===== config.mk =====
export PLATFORM = asap7
export DESIGN_NAME = reg_bank_sb_flat
export DESIGN_NICKNAME = d
export VERILOG_FILES = /design/src/rtl/reg_bank_sb_pkg.sv /design/src/rtl/reg_bank_sb_if.sv /design/src/rtl/reg_bank_sb_scoreboard.sv /design/src/rtl/reg_bank_sb.sv /design/src/flat_wrapper.sv
export SDC_FILE = /design/constraint.sdc
export NUM_CORES = 1
export LEC_CHECK = 0
export BUFFER_PORTS_ARGS = -buffer_cell BUFx4_ASAP7_75t_R
export CORE_ASPECT_RATIO = 1.1
export CORE_MARGIN = 2.5
export CORE_UTILIZATION = 55
export CORNER = TC
export DETAILED_ROUTE_END_ITERATION = 7
export GPL_ROUTABILITY_DRIVEN = 0
export GPL_TIMING_DRIVEN = 0
export PLACE_DENSITY = 0.75
export SLEW_MARGIN = 20
export SYNTH_ARGS = -nofsm -noshare
export SYNTH_HDL_FRONTEND = slang
export SYNTH_SLANG_ARGS = --single-unit

===== constraint.sdc =====
# times in ps, capacitances in fF
create_clock -name clk_50MHz -period 1110 [get_ports clk_50MHz]
set_clock_uncertainty 5 [all_clocks]
set_input_delay 111 -clock clk_50MHz [delete_from_list [all_inputs] [get_ports clk_50MHz]]
set_output_delay 111 -clock clk_50MHz [all_outputs]
set_load 2 [all_outputs]

===== src/rtl/reg_bank_sb_pkg.sv =====
// Shared definitions for the reg_bank_sb register bank:
// default sizes, special-register offsets and selector helpers.
package reg_bank_sb_pkg;

  localparam int DATA_W_DEF  = 16;
  localparam int GPR_NUM_DEF = 8;

  // Special registers sit directly above the GPRs.
  typedef enum int {
    OFF_T  = 0,
    OFF_SP = 1,
    OFF_IH = 2,
    OFF_RA = 3
  } spec_off_e;

  localparam int N_SPEC = OFF_RA + 1;

  function automatic int sel_w(input int gpr_num);
    return $clog2(gpr_num + N_SPEC);
  endfunction

  function automatic logic sel_valid(
    input int unsigned s,
    input int unsigned nreg
  );
    return s < nreg;
  endfunction

endpackage


===== src/rtl/reg_bank_sb_if.sv =====
// Read, issue and write-back bus of reg_bank_sb.
// master = pipeline side, slave = register bank.
interface reg_bank_sb_if
  import reg_bank_sb_pkg::*;
#(
  parameter int DATA_W  = DATA_W_DEF,
  parameter int GPR_NUM = GPR_NUM_DEF
);
  localparam int SEL_W = sel_w(GPR_NUM);
  localparam int NREG  = GPR_NUM + N_SPEC;

  logic [SEL_W-1:0]  a_sel;
  logic [SEL_W-1:0]  b_sel;
  logic [DATA_W-1:0] a_data;
  logic [DATA_W-1:0] b_data;
  logic              iss_valid;
  logic [SEL_W-1:0]  iss_sel;
  logic              iss_use_a;
  logic              iss_use_b;
  logic              wb_valid;
  logic [SEL_W-1:0]  wb_sel;
  logic [DATA_W-1:0] wb_data;
  logic              flush;
  logic              stall;
  logic [NREG-1:0]   busy;

  modport master (
    output a_sel, b_sel,
    output iss_valid, iss_sel,
    output iss_use_a, iss_use_b,
    output wb_valid, wb_sel, wb_data,
    output flush,
    input  a_data, b_data,
    input  stall, busy
  );

  modport slave (
    input  a_sel, b_sel,
    input  iss_valid, iss_sel,
    input  iss_use_a, iss_use_b,
    input  wb_valid, wb_sel, wb_data,
    input  flush,
    output a_data, b_data,
    output stall, busy
  );

endinterface


===== src/rtl/reg_bank_sb_scoreboard.sv =====
// reg_scoreboard: pending-write bit per register plus
// RAW/WAW stall detection with write-back bypass awareness.
module reg_scoreboard
  import reg_bank_sb_pkg::*;
#(
  parameter int GPR_NUM = GPR_NUM_DEF,
  parameter int ZERO_R0 = 0,
  localparam int SEL_W  = sel_w(GPR_NUM),
  localparam int NREG   = GPR_NUM + N_SPEC
) (
  input  logic             clk_50MHz,
  input  logic             rst,
  input  logic             iss_valid,
  input  logic [SEL_W-1:0] iss_sel,
  input  logic             iss_use_a,
  input  logic             iss_use_b,
  input  logic [SEL_W-1:0] a_sel,
  input  logic [SEL_W-1:0] b_sel,
  input  logic             wb_valid,
  input  logic [SEL_W-1:0] wb_sel,
  input  logic             flush,
  output logic             stall,
  output logic [NREG-1:0]  busy
);

  logic [NREG-1:0] busy_q;
  logic [NREG-1:0] busy_d;
  logic            hit_a;
  logic            hit_b;
  logic            waw;
  logic            set_en;
  logic            clr_en;

  function automatic logic ok(input logic [SEL_W-1:0] s);
    return sel_valid(32'(s), NREG);
  endfunction

  function automatic logic is_busy(
    input logic [NREG-1:0]  v,
    input logic [SEL_W-1:0] s
  );
    return ok(s) && v[s];
  endfunction

  // A matching write-back this cycle resolves the hazard.
  always_comb begin
    hit_a = iss_use_a && is_busy(busy_q, a_sel) &&
            !(wb_valid && wb_sel == a_sel);
    hit_b = iss_use_b && is_busy(busy_q, b_sel) &&
            !(wb_valid && wb_sel == b_sel);
    waw   = is_busy(busy_q, iss_sel) &&
            !(wb_valid && wb_sel == iss_sel);
    stall = !rst && iss_valid && (hit_a || hit_b || waw);
  end

  always_comb begin
    set_en = iss_valid && !stall && !flush && ok(iss_sel) &&
             !((ZERO_R0 != 0) && iss_sel == '0);
    clr_en = wb_valid && ok(wb_sel);
    busy_d = busy_q;
    if (flush) begin
      busy_d = '0;
    end else begin
      if (clr_en) busy_d[wb_sel] = 1'b0;
      if (set_en) busy_d[iss_sel] = 1'b1;
    end
  end

  always_ff @(posedge clk_50MHz or posedge rst) begin
    if (rst) busy_q <= '0;
    else     busy_q <= busy_d;
  end

  assign busy = busy_q;

endmodule


===== src/rtl/reg_bank_sb.sv =====
// reg_bank_sb: GPRs + T/SP/IH/RA with two bypassed read ports,
// one write-back port and a scoreboard. Ports: clk_50MHz, rst, bus.
module reg_bank_sb
  import reg_bank_sb_pkg::*;
#(
  parameter int DATA_W  = DATA_W_DEF,
  parameter int GPR_NUM = GPR_NUM_DEF,
  parameter int ZERO_R0 = 0,
  localparam int SEL_W  = sel_w(GPR_NUM),
  localparam int NREG   = GPR_NUM + N_SPEC
) (
  input logic         clk_50MHz,
  input logic         rst,
  reg_bank_sb_if.slave bus
);

  logic [DATA_W-1:0] regs [NREG];
  logic              wr_en;
  logic              byp_a;
  logic              byp_b;

  function automatic logic ok(input logic [SEL_W-1:0] s);
    return sel_valid(32'(s), NREG);
  endfunction

  function automatic logic is_r0(input logic [SEL_W-1:0] s);
    return (ZERO_R0 != 0) && s == '0;
  endfunction

  assign wr_en = bus.wb_valid && ok(bus.wb_sel) && !is_r0(bus.wb_sel);

  always_ff @(posedge clk_50MHz or posedge rst) begin
    if (rst) begin
      for (int i = 0; i < NREG; i++) regs[i] <= '0;
    end else if (wr_en) begin
      regs[bus.wb_sel] <= bus.wb_data;
    end
  end

  assign byp_a = bus.wb_valid && bus.wb_sel == bus.a_sel;
  assign byp_b = bus.wb_valid && bus.wb_sel == bus.b_sel;

  always_comb begin
    bus.a_data = '0;
    if (ok(bus.a_sel) && !is_r0(bus.a_sel))
      bus.a_data = byp_a ? bus.wb_data : regs[bus.a_sel];
  end

  always_comb begin
    bus.b_data = '0;
    if (ok(bus.b_sel) && !is_r0(bus.b_sel))
      bus.b_data = byp_b ? bus.wb_data : regs[bus.b_sel];
  end

  reg_scoreboard #(
    .GPR_NUM (GPR_NUM),
    .ZERO_R0 (ZERO_R0)
  ) u_sb (
    .clk_50MHz (clk_50MHz),
    .rst       (rst),
    .iss_valid (bus.iss_valid),
    .iss_sel   (bus.iss_sel),
    .iss_use_a (bus.iss_use_a),
    .iss_use_b (bus.iss_use_b),
    .a_sel     (bus.a_sel),
    .b_sel     (bus.b_sel),
    .wb_valid  (bus.wb_valid),
    .wb_sel    (bus.wb_sel),
    .flush     (bus.flush),
    .stall     (bus.stall),
    .busy      (bus.busy)
  );

endmodule


===== src/flat_wrapper.sv =====
// flat-port wrapper written by rule: the top's interface ports become plain ports
module reg_bank_sb_flat import reg_bank_sb_pkg::*;
#(
  parameter int DATA_W  = DATA_W_DEF,
  parameter int GPR_NUM = GPR_NUM_DEF,
  parameter int ZERO_R0 = 0,
  localparam int SEL_W  = sel_w(GPR_NUM),
  localparam int NREG   = GPR_NUM + N_SPEC
)
  (clk_50MHz, rst, bus_a_sel, bus_b_sel, bus_iss_valid, bus_iss_sel, bus_iss_use_a, bus_iss_use_b, bus_wb_valid, bus_wb_sel, bus_wb_data, bus_flush, bus_a_data, bus_b_data, bus_stall, bus_busy);
  reg_bank_sb_if #(.DATA_W(DATA_W), .GPR_NUM(GPR_NUM)) bus_i ();
  input logic clk_50MHz;
  input logic rst;
  input wire logic [$bits(bus_i.a_sel)-1:0] bus_a_sel;
  input wire logic [$bits(bus_i.b_sel)-1:0] bus_b_sel;
  input wire logic [$bits(bus_i.iss_valid)-1:0] bus_iss_valid;
  input wire logic [$bits(bus_i.iss_sel)-1:0] bus_iss_sel;
  input wire logic [$bits(bus_i.iss_use_a)-1:0] bus_iss_use_a;
  input wire logic [$bits(bus_i.iss_use_b)-1:0] bus_iss_use_b;
  input wire logic [$bits(bus_i.wb_valid)-1:0] bus_wb_valid;
  input wire logic [$bits(bus_i.wb_sel)-1:0] bus_wb_sel;
  input wire logic [$bits(bus_i.wb_data)-1:0] bus_wb_data;
  input wire logic [$bits(bus_i.flush)-1:0] bus_flush;
  output wire logic [$bits(bus_i.a_data)-1:0] bus_a_data;
  output wire logic [$bits(bus_i.b_data)-1:0] bus_b_data;
  output wire logic [$bits(bus_i.stall)-1:0] bus_stall;
  output wire logic [$bits(bus_i.busy)-1:0] bus_busy;
  assign bus_i.a_sel = bus_a_sel;
  assign bus_i.b_sel = bus_b_sel;
  assign bus_i.iss_valid = bus_iss_valid;
  assign bus_i.iss_sel = bus_iss_sel;
  assign bus_i.iss_use_a = bus_iss_use_a;
  assign bus_i.iss_use_b = bus_iss_use_b;
  assign bus_i.wb_valid = bus_wb_valid;
  assign bus_i.wb_sel = bus_wb_sel;
  assign bus_i.wb_data = bus_wb_data;
  assign bus_i.flush = bus_flush;
  assign bus_a_data = bus_i.a_data;
  assign bus_b_data = bus_i.b_data;
  assign bus_stall = bus_i.stall;
  assign bus_busy = bus_i.busy;
  reg_bank_sb #(.DATA_W(DATA_W), .GPR_NUM(GPR_NUM), .ZERO_R0(ZERO_R0)) u_core (.clk_50MHz(clk_50MHz), .rst(rst), .bus(bus_i));
endmodule

==> flow_summary.json, run 1 <==
{
  "cts_buffers": 26,
  "period_minus_slack_ps": 549,
  "swShare_pct": 32.1,
  "nets": 1995,
  "power.density_nw_per_um2": 3310,
  "seq_area_frac_synth_pct": 37.2,
  "holdBufCountCts": 0,
  "clkPwrFrac_pct": 27.2,
  "rr_worst_depth": 8,
  "cts_setup_buffers": 0,
  "drt_wl_total_mm": 6.91,
  "max_slew_margin_pct": 69.3,
  "synth_area_um2": 208,
  "r2r_start": "u_core.u_sb.busy[10]",
  "status": "finished clean",
  "ios": 84,
  "syn2layout_area_growth_pct": 14.7,
  "port_buffers": 75,
  "grt_pass1_wl_mm": 9.62,
  "clockBufferDepth": 3,
  "die_height_um": 25.4,
  "cp_max_fo": 10,
  "place_area_um2": 231,
  "cts_tree": "built",
  "cp.arrival_ps": 433,
  "die-area_um2": 597,
  "hold_viol": 0,
  "synth_warnings": 1,
  "rsz0062_at_grt": "false",
  "hold_class": "in2reg",
  "min_to": "u_core.u_sb.busy[9]",
  "std_cell_rows": 74,
  "final_layout_size_suffix_gt1_share_pct": 40.7,
  "synth.distinct_cells": 31,
  "fmax_mhz": 1820,
  "end_kind": "output port",
  "final_cells": 2124,
  "whs_ps": 17.8,
  "setup_tns_ps": 0,
  "synth_seq_cells": 204,
  "hpwlAfterDp_mm": 5.19,
  "initial_utilization_pct": 56.3,
  "setup_violations": 0,
  "fp.dieW_um": 23.5,
  "ir_drop_mv": 1.15,
  "seqPwrFrac_pct": 38.5,
  "leakage_nw": 178,
  "worst-setup-path-type": "in2out",
  "cts-root-buf": "BUFx4",
  "antenna_left": 0,
  "comb_power_share_pct": 34.3,
  "drt-initial-drc-count": 588,
  "first_pass_iters": 5,
  "pre_cts_slack_ps": 570,
  "final_cell_area_um2": 238,
  "grt_max_degree": 46,
  "grt_pass1_vias": 15000,
  "drc": 0,
  "wl_per_cell_um": 3.25,
  "clk_latency_ps": 105,
  "viasPerCell": 8.51,
  "cp-start-kind": "input pin",
  "worst_hold_startpoint": "bus_flush",
  "antennaDiodeCount": 0,
  "grtUsageTotal_pct": 13.2,
  "dr_total_vias": 18100,
  "finalPower_mw": 0.788,
  "fin_crit_sh_pct": 49.5,
  "reg2reg_slack_ps": 790,
  "clock_sinks": 204,
  "setup_slack_ps": 561,
  "slew_violations": 0,
  "worst_slew_pin_slew_ps": 98.2,
  "synth_cells": 1645,
  "syn_avg_cell_area_um2": 0.126,
  "path_clk_slew_ps": 17,
  "worstReg2RegEnd": "u_core.u_sb.busy[2]",
  "p_int_mw": 0.535,
  "overflow": 0,
  "core_area_um2": 369,
  "cts_resized": 0,
  "dp_cells": 2076,
  "fin_util_pct": 64.5,
  "cts_htree_levels": 1,
  "power.switching_mw": 0.253,
  "cap_violations": 0,
  "worstHoldPathCells": 2,
  "cp.required_ps": 994
}
[layout by cell type, fill, tap and decap left out, types with 27 or more instances in the layout]
| cell type | netlist | layout |
|---|---|---|
| INVx1 | 148 | 147 |
| NAND2x1 | 290 | 290 |
| TIEHIx1 | 1 | 204 |
| BUFx8 | 0 | 29 |
| AND2x2 | 79 | 79 |
| OR3x1 | 41 | 41 |
| OA21x2 | 239 | 239 |
| DFFASRHQNx1 | 204 | 204 |
| BUFx2 | 137 | 144 |
| AND3x1 | 27 | 27 |
| AO21x1 | 173 | 173 |
| OA211x2 | 176 | 176 |
| BUFx4 | 0 | 78 |
[cells in the mapped netlist (all sizes together)]
| cell | instances | area (um^2) |
|---|---|---|
| AO22 | 1 | 0.131 |
| OR5 | 6 | 0.700 |
| OR3 | 41 | 3.59 |
| AO32 | 1 | 0.117 |
| NAND2 | 290 | 25.4 |
| OR4 | 1 | 0.102 |
| AND3 | 27 | 2.36 |
| AO221 | 1 | 0.146 |
| AO33 | 1 | 0.146 |
| TIEHI | 1 | 0.0437 |
| AND2 | 79 | 6.91 |
| DFFASRHQN | 204 | 77.3 |
| OA21 | 239 | 24.4 |
| XOR2 | 8 | 1.28 |
| AO31 | 8 | 1.87 |
| AOI211 | 1 | 0.175 |
| AND4 | 3 | 0.306 |
| AO222 | 1 | 0.175 |
| INV | 150 | 6.59 |
| OR2 | 4 | 0.350 |
| OAI21 | 23 | 2.68 |
| OA211 | 176 | 20.5 |
| NOR2 | 24 | 2.10 |
| BUF | 156 | 11.9 |
| AO21 | 173 | 15.1 |
| AOI21 | 24 | 2.80 |
| OA31 | 2 | 0.437 |
[critical path: stages]
cell and delay, ps:
BUFx4 25, BUFx6f 23, BUFx2 35, BUFx3 36
BUFx2 38, BUFx2 42, OA211x2 40, OR3x1 32
AOI21x1 17, BUFx4 30
[metal layers]
layer,up-vias,track usage [%],wire (um)
M1,6007,-,-
M2,9904,28.6,2070
M3,1912,26.7,3270
M4,248,4.98,1220
M5,8,3.98,333
M6,4,0,8
M7,-,0,2
[flip-flops by register name (all words and copies together) (netlist names)]
register	cells
u_core.regs	192
u_core.u_sb.busy	12
[worst max-delay path by stage]
stage | start | end | cells past startpoint
3_3_place_gp | rst | bus_stall | 8
3_5_place_dp | bus_b_sel[0] | bus_b_data[7] | 10
5_1_grt | rst | bus_stall | 10
4_1_cts | bus_b_sel[0] | bus_b_data[7] | 10
2_1_floorplan | rst | bus_stall | 6
6_report | bus_b_sel[0] | bus_b_data[7] | 10
[cells by family (layout without fill, tap and decap cells)]
family | Yosys count | after routing | share of synthesized area [%]
AO/OA/AOI/OAI | 651 | 651 | 33.1
XOR/XNOR | 8 | 8 | 0.618
other | 1 | 204 | 0.0211
buffers and inverters | 306 | 434 | 8.92
flip-flops | 204 | 204 | 37.2
AND/OR/NAND/NOR | 475 | 475 | 20.1
[power by group through the flow]
stage	Combinational [mW]	Sequential, mW	Clock [mW]
3_3_place_gp	0.260	0.309	0
5_1_grt	0.279	0.305	0.220
6_report	0.270	0.303	0.214
2_1_floorplan	0.221	0.300	0
3_5_place_dp	0.265	0.305	0
4_1_cts	0.266	0.302	0.212
[layout make-up]
type,instances,area (um^2)
fill,2013,131
multi-input combinational,1134,112
sequential,204,77.3
buffer,156,11.9
timing repair buffer,80,9.61
tie,204,8.92
clock buffer,45,7.35
inverter,150,6.63
tap,148,4.32
clock inverter,3,0.262
No activity file was read; power rests on OpenSTA's default activity.
==> inputs of run 2 (changes only) <==
Clock period 1110 ps to 540 ps, I/O delays scaled along.
==> flow_summary.json, run 2 (synthesis results as in run 1) <==
{
  "cts_htree_levels": 1,
  "ios": 84,
  "crit_family": "buffers and inverters",
  "cp.arrival_ps": 459,
  "clk_latency_ps": 105,
  "cts-root-buf": "BUFx4",
  "hpwlAfterDp_mm": 5.13,
  "leakage_nw": 180,
  "cap_violations": 0,
  "viasPerCell": 8.46,
  "p_int_mw": 1.09,
  "multi_input_area_um2": 112,
  "cp_max_fo": 72,
  "fin_crit_sh_pct": 96.0,
  "antenna_left": 0,
  "rr_worst_depth": 8,
  "worst-setup-path-type": "in2out",
  "place_area_um2": 230,
  "std_cell_rows": 74,
  "status": "finished clean",
  "r2r_start": "u_core.u_sb.busy[10]",
  "grt_max_degree": 74,
  "period_minus_slack_ps": 518,
  "critPathLaunch": "rst",
  "hold_class": "in2async",
  "cp.required_ps": 481,
  "seq_area_um2": 77.3,
  "worstReg2RegEnd": "u_core.u_sb.busy[9]",
  "clockBufferDepth": 3,
  "drt_wl_total_mm": 6.98,
  "grtUsageTotal_pct": 13.3,
  "overflow": 0,
  "end_kind": "output port",
  "max_stage_delay_ps": 78,
  "final_common_cell": "NAND2x1",
  "rsz0062_at_grt": "false",
  "reg2reg_slack_ps": 201,
  "layout_common_cells": "NAND2x1, OA21x2, DFFASRHQNx1, TIEHIx1, BUFx2",
  "seqPwrFrac_pct": 38.7,
  "crit_slowest_cell": "AND4x2",
  "swShare_pct": 32.2,
  "fin_util_pct": 65.2,
  "final_layout_size_suffix_gt1_share_pct": 41.9,
  "grt_pass1_vias": 15300,
  "dr_total_vias": 18300,
  "ir_drop_mv": 2.15,
  "comb_power_share_pct": 34.9,
  "worstPathBufferInverterCount": 8,
  "path_clk_slew_ps": 15,
  "cts_buffers": 27,
  "initial_utilization_pct": 56.3,
  "fp.dieW_um": 23.5,
  "die-area_um2": 597,
  "cp-start-kind": "input pin",
  "slew_violations": 0,
  "worst_slew_pin_slew_ps": 231,
  "clock_sinks": 204,
  "cts_tree": "built",
  "setup_violations": 0,
  "nets": 2037,
  "final.fill_count": 2073,
  "final_cell_area_um2": 241,
  "first_pass_iters": 4,
  "power.density_nw_per_um2": 6670,
  "syn2layout_area_growth_pct": 15.9,
  "largest_register": "u_core.regs",
  "die_height_um": 25.4,
  "core_area_um2": 369,
  "antennaDiodeCount": 0,
  "clkPwrFrac_pct": 26.4,
  "critical_path_depth": 11,
  "port_buffers": 75,
  "grt_pass1_wl_mm": 9.75,
  "fmax_mhz": 1930,
  "largest_reg_flops": 192,
  "crit_end": "bus_stall",
  "drt-initial-drc-count": 444,
  "drc": 0,
  "hold_viol": 0,
  "wl_per_cell_um": 3.23,
  "max_slew_margin_pct": 27.7,
  "path_cells": "BUFx2 > BUFx4 > BUFx2 > INVx8 > BUFx24 > BUFx24 > AND4x2 > AOI211x1 > BUFx3 > NOR2x1 > BUFx4",
  "power.switching_mw": 0.517
}
## run 2: cell count changes in the layout (fill, tap and decap cells not counted), moves of 2 or more
cell	change
BUFx10	-2
BUFx2	+38
BUFx24	-2
BUFx8	+4
## run 2: worst min path at each step
stage / start / end / slack, ps / cells past startpoint
final: rst / u_core.regs[147] / 3 / 4
after detailed placement: u_core.regs[173] / u_core.regs[173] / 65 / 2
after global routing: bus_iss_sel[0] / u_core.u_sb.busy[8] / 0.2 / 4
after global placement: u_core.regs[171] / u_core.regs[171] / 65 / 2
after floorplan: bus_wb_data[4] / u_core.regs[100] / 60 / 1
after CTS: bus_wb_data[7] / u_core.regs[119] / 0.2 / 3
## run 2: timing repair
item / CTS / global route
setup buffers: 0 / 1
hold endpoints to repair: 98 / 4
setup endpoints to repair: 0 / 1
hold buffers: 38 / 3
resized for setup: 0 / 1
## run 2: worst register-to-register path, stage delays in order (launching register included)
cell,delay (ps)
DFFASRHQNx1,83
NAND2x1,15
OA211x2,36
AO21x1,23
AO33x2,46
AO21x1,31
OR5x1,52
AOI21x1,13
BUFx2,20
## run 2: power by group through the flow
stage               clock (mW)  combinational [mW]  sequential [mW]
finish                   0.424               0.560            0.622
global route             0.438               0.578            0.625
CTS                      0.420               0.550            0.619
detailed placement           0               0.543            0.627
global placement             0               0.535            0.628
floorplan                    0               0.454            0.613
## run 2: cell type report
class | instances | share of cell area [%]
plain buffers | 156 | 4.96
tie cells | 204 | 3.71
flip-flops and latches | 204 | 32.1
clock inverters | 3 | 0.200
clock buffers | 43 | 2.90
repair buffers | 121 | 5.09
multi-input cells | 1134 | 46.4
well taps | 148 | 1.79
inverters | 150 | 2.78
## run 2: per-stage QoR
| step | power [mW] | hold WS (ps) | setup slack, ps | setup TNS (ps) | std cells |
|---|---|---|---|---|---|
| after floorplan | 1.07 | 59.7 | 53.1 | 0 | 1848 |
| after global placement | 1.16 | 65.2 | -84.6 | -330 | 2071 |
| after detailed placement | 1.17 | 65.3 | 96.3 | 0 | 2073 |
| after CTS | 1.59 | 0.250 | 56.9 | 0 | 2157 |
| after global routing | 1.64 | 0.184 | 5.03 | 0 | 2163 |
| final | 1.61 | 2.51 | 21.8 | 0 | 2163 |
## run 2: metal layers
layer	global-route usage, %	wire length [um]	share of wire (%)	vias up
M1	-	-	-	6088
M2	28.7	2110	30	9908
M3	26.3	3220	46	1996
M4	5.31	1240	18	286
M5	4.58	389	5.6	16
M6	0.151	9	0.13	8
M7	0.290	21	0.30	-
==> inputs of run 3 (changes only) <==
Settings changed: SYNTH_HIERARCHICAL set to 1, SYNTH_MINIMUM_KEEP_SIZE set to 0.
==> flow_summary.json, run 3 <==
{
  "antenna_left": 0,
  "initial_utilization_pct": 55.8,
  "hold_class": "in2reg",
  "cap_violations": 0,
  "dp_cells": 2014,
  "worstPathBufferInverterCount": 2,
  "max_stage_delay_ps": 81,
  "ir_drop_mv": 1.87,
  "clockBufferDepth": 3,
  "leakage_nw": 175,
  "async_flop_share_pct": 100,
  "wl_m2_mm": 1.98,
  "final_common_cell": "NAND2x1",
  "largest_reg_flops": 192,
  "setup_tns_ps": 0,
  "path_clk_slew_ps": 15,
  "place_area_um2": 232,
  "cp-start-kind": "register",
  "synth_seq_cells": 204,
  "slew_violations": 0,
  "antennaDiodeCount": 0,
  "path_cells": "AND2x2 > AO21x1 > AO221x1 > OR4x1 > AO31x2 > BUFx6f > NOR2x1 > BUFx4",
  "synth.distinct_cells": 36,
  "yosysTopAreaCell": "DFFASRHQNx1",
  "fp.dieW_um": 23.6,
  "cts_htree_levels": 1,
  "period_minus_slack_ps": 458,
  "synthFlopType": "DFFASRHQNx1",
  "die_height_um": 25.5,
  "syn_avg_cell_area_um2": 0.133,
  "worst-setup-path-type": "reg2out",
  "final_cell_area_um2": 242,
  "cts_resized": 0,
  "cts_setup_buffers": 0,
  "clock_sinks": 204,
  "cp.arrival_ps": 399,
  "final_cells": 2101,
  "yosys-top-cells-count": "NAND2x1, OA21x2, DFFASRHQNx1",
  "wl_m3_mm": 2.89,
  "first_pass_iters": 4,
  "fmax_mhz": 2180,
  "end_kind": "output port",
  "grtUsageTotal_pct": 11.2,
  "layout_common_cells": "NAND2x1, OA21x2, DFFASRHQNx1, TIEHIx1, BUFx2",
  "yosysTopAreaCellShare_pct": 36.8,
  "ios": 84,
  "synth_area_um2": 210,
  "hpwlAfterDp_mm": 4.50,
  "drt-initial-drc-count": 595,
  "drt_wl_total_mm": 5.80,
  "synth_cells": 1585,
  "crit_slowest_cell": "DFFASRHQNx1",
  "hold_viol": 0,
  "synth.most_common_cell": "NAND2x1",
  "core_area_um2": 376,
  "largest_register": "u_core/regs",
  "route.m4.wl_um": 765,
  "status": "finished clean",
  "max_slew_margin_pct": 52.2,
  "crit_family": "simple AND/OR/NAND/NOR gates",
  "power.density_nw_per_um2": 6420,
  "cts_buffers": 27,
  "seq_area_frac_synth_pct": 36.8,
  "cts_tree": "built",
  "multi_input_area_um2": 115,
  "nets": 1972,
  "yosys-top-cells-area": "DFFASRHQNx1, NAND2x1, OA21x2, OA211x2, AO21x1",
  "rsz0062_at_grt": "false",
  "clk_latency_ps": 101,
  "viasPerCell": 8.03,
  "setup_violations": 0,
  "setup_slack_ps": 81.9,
  "final_layout_size_suffix_gt1_share_pct": 41.5,
  "whs_ps": 6.04,
  "synth_warnings": 34,
  "wl_per_cell_um": 2.76,
  "port_buffers": 75,
  "die-area_um2": 603,
  "syn2layout_area_growth_pct": 15.2,
  "grt_pass1_vias": 14800,
  "cp_max_fo": 10,
  "overflow": 0,
  "grt_max_degree": 78,
  "drc": 0,
  "seq_area_um2": 77.3,
  "worst_slew_pin_slew_ps": 153,
  "holdBufCountCts": 39,
  "cts-root-buf": "BUFx4",
  "pre_cts_slack_ps": 144,
  "grt_pass1_wl_mm": 8.59,
  "cp.required_ps": 481,
  "std_cell_rows": 75,
  "fin_crit_sh_pct": 84.8,
  "final.fill_count": 2067,
  "finalPower_mw": 1.55,
  "dr_total_vias": 16900,
  "fin_util_pct": 64.3
}
==> run 3: power breakdown <==
part	internal, mW	switching [mW]	total, mW
Combinational	0.296	0.223	0.518
Clock	0.238	0.172	0.410
Sequential	0.528	0.0983	0.626
Total	1.06	0.493	1.55
==> run 3: cells by family after synthesis <==
logic type | count (synthesis) | share of synthesized area (%)
AOI/OAI and AO/OA | 586 | 31.8
and+or+nand+nor | 505 | 21.4
buffers and inverters | 268 | 8.43
DFF | 204 | 36.8
xor gates and xnor gates | 20 | 1.55
other | 2 | 0.0416
==> run 3: worst paths after layout <==
path	startpoint	cells after the start	slack [ps]	end
max	u_core/u_sb/busy[1]	8	82	bus_stall
min	bus_iss_sel[1]	3	6	u_core/u_sb/busy[11]
max reg2reg	u_core/u_sb/busy[1]	8	230	u_core/u_sb/busy[4]
min reg2reg	u_core/regs[60]	2	65	u_core/regs[60]
max in group asynchronous	rst	5	405	u_core/regs[116]
min in group asynchronous	rst	4	11	u_core/regs[27]
==> run 3: final cells by class <==
type,count,area share [%]
tie,204,3.69
buffer,144,5.07
multi-input combinational,1111,47.5
sequential,204,32.0
clock buffer,43,2.79
tap,150,1.81
clock inverter,4,0.145
inverter,124,2.29
timing repair buffer,117,4.73
==> run 3: worst reg2reg max path: stages (launching register included) <==
cell,delay (ps)
DFFASRHQNx1,81
AND2x2,34
AO21x1,21
AO221x1,31
OR4x1,42
AO31x2,28
BUFx6f,23
AO21x1,23
BUFx2,18
==> run 3: per-layer routing <==
layer | vias to the layer above | track usage [%] | part of all wire, %
M7 | - | 0 | 0
M2 | 9442 | 26.3 | 34
M1 | 5929 | - | -
M6 | 0 | 0 | 0.052
M3 | 1373 | 23.7 | 50
M5 | 2 | 2.05 | 2.7
M4 | 133 | 2.11 | 13
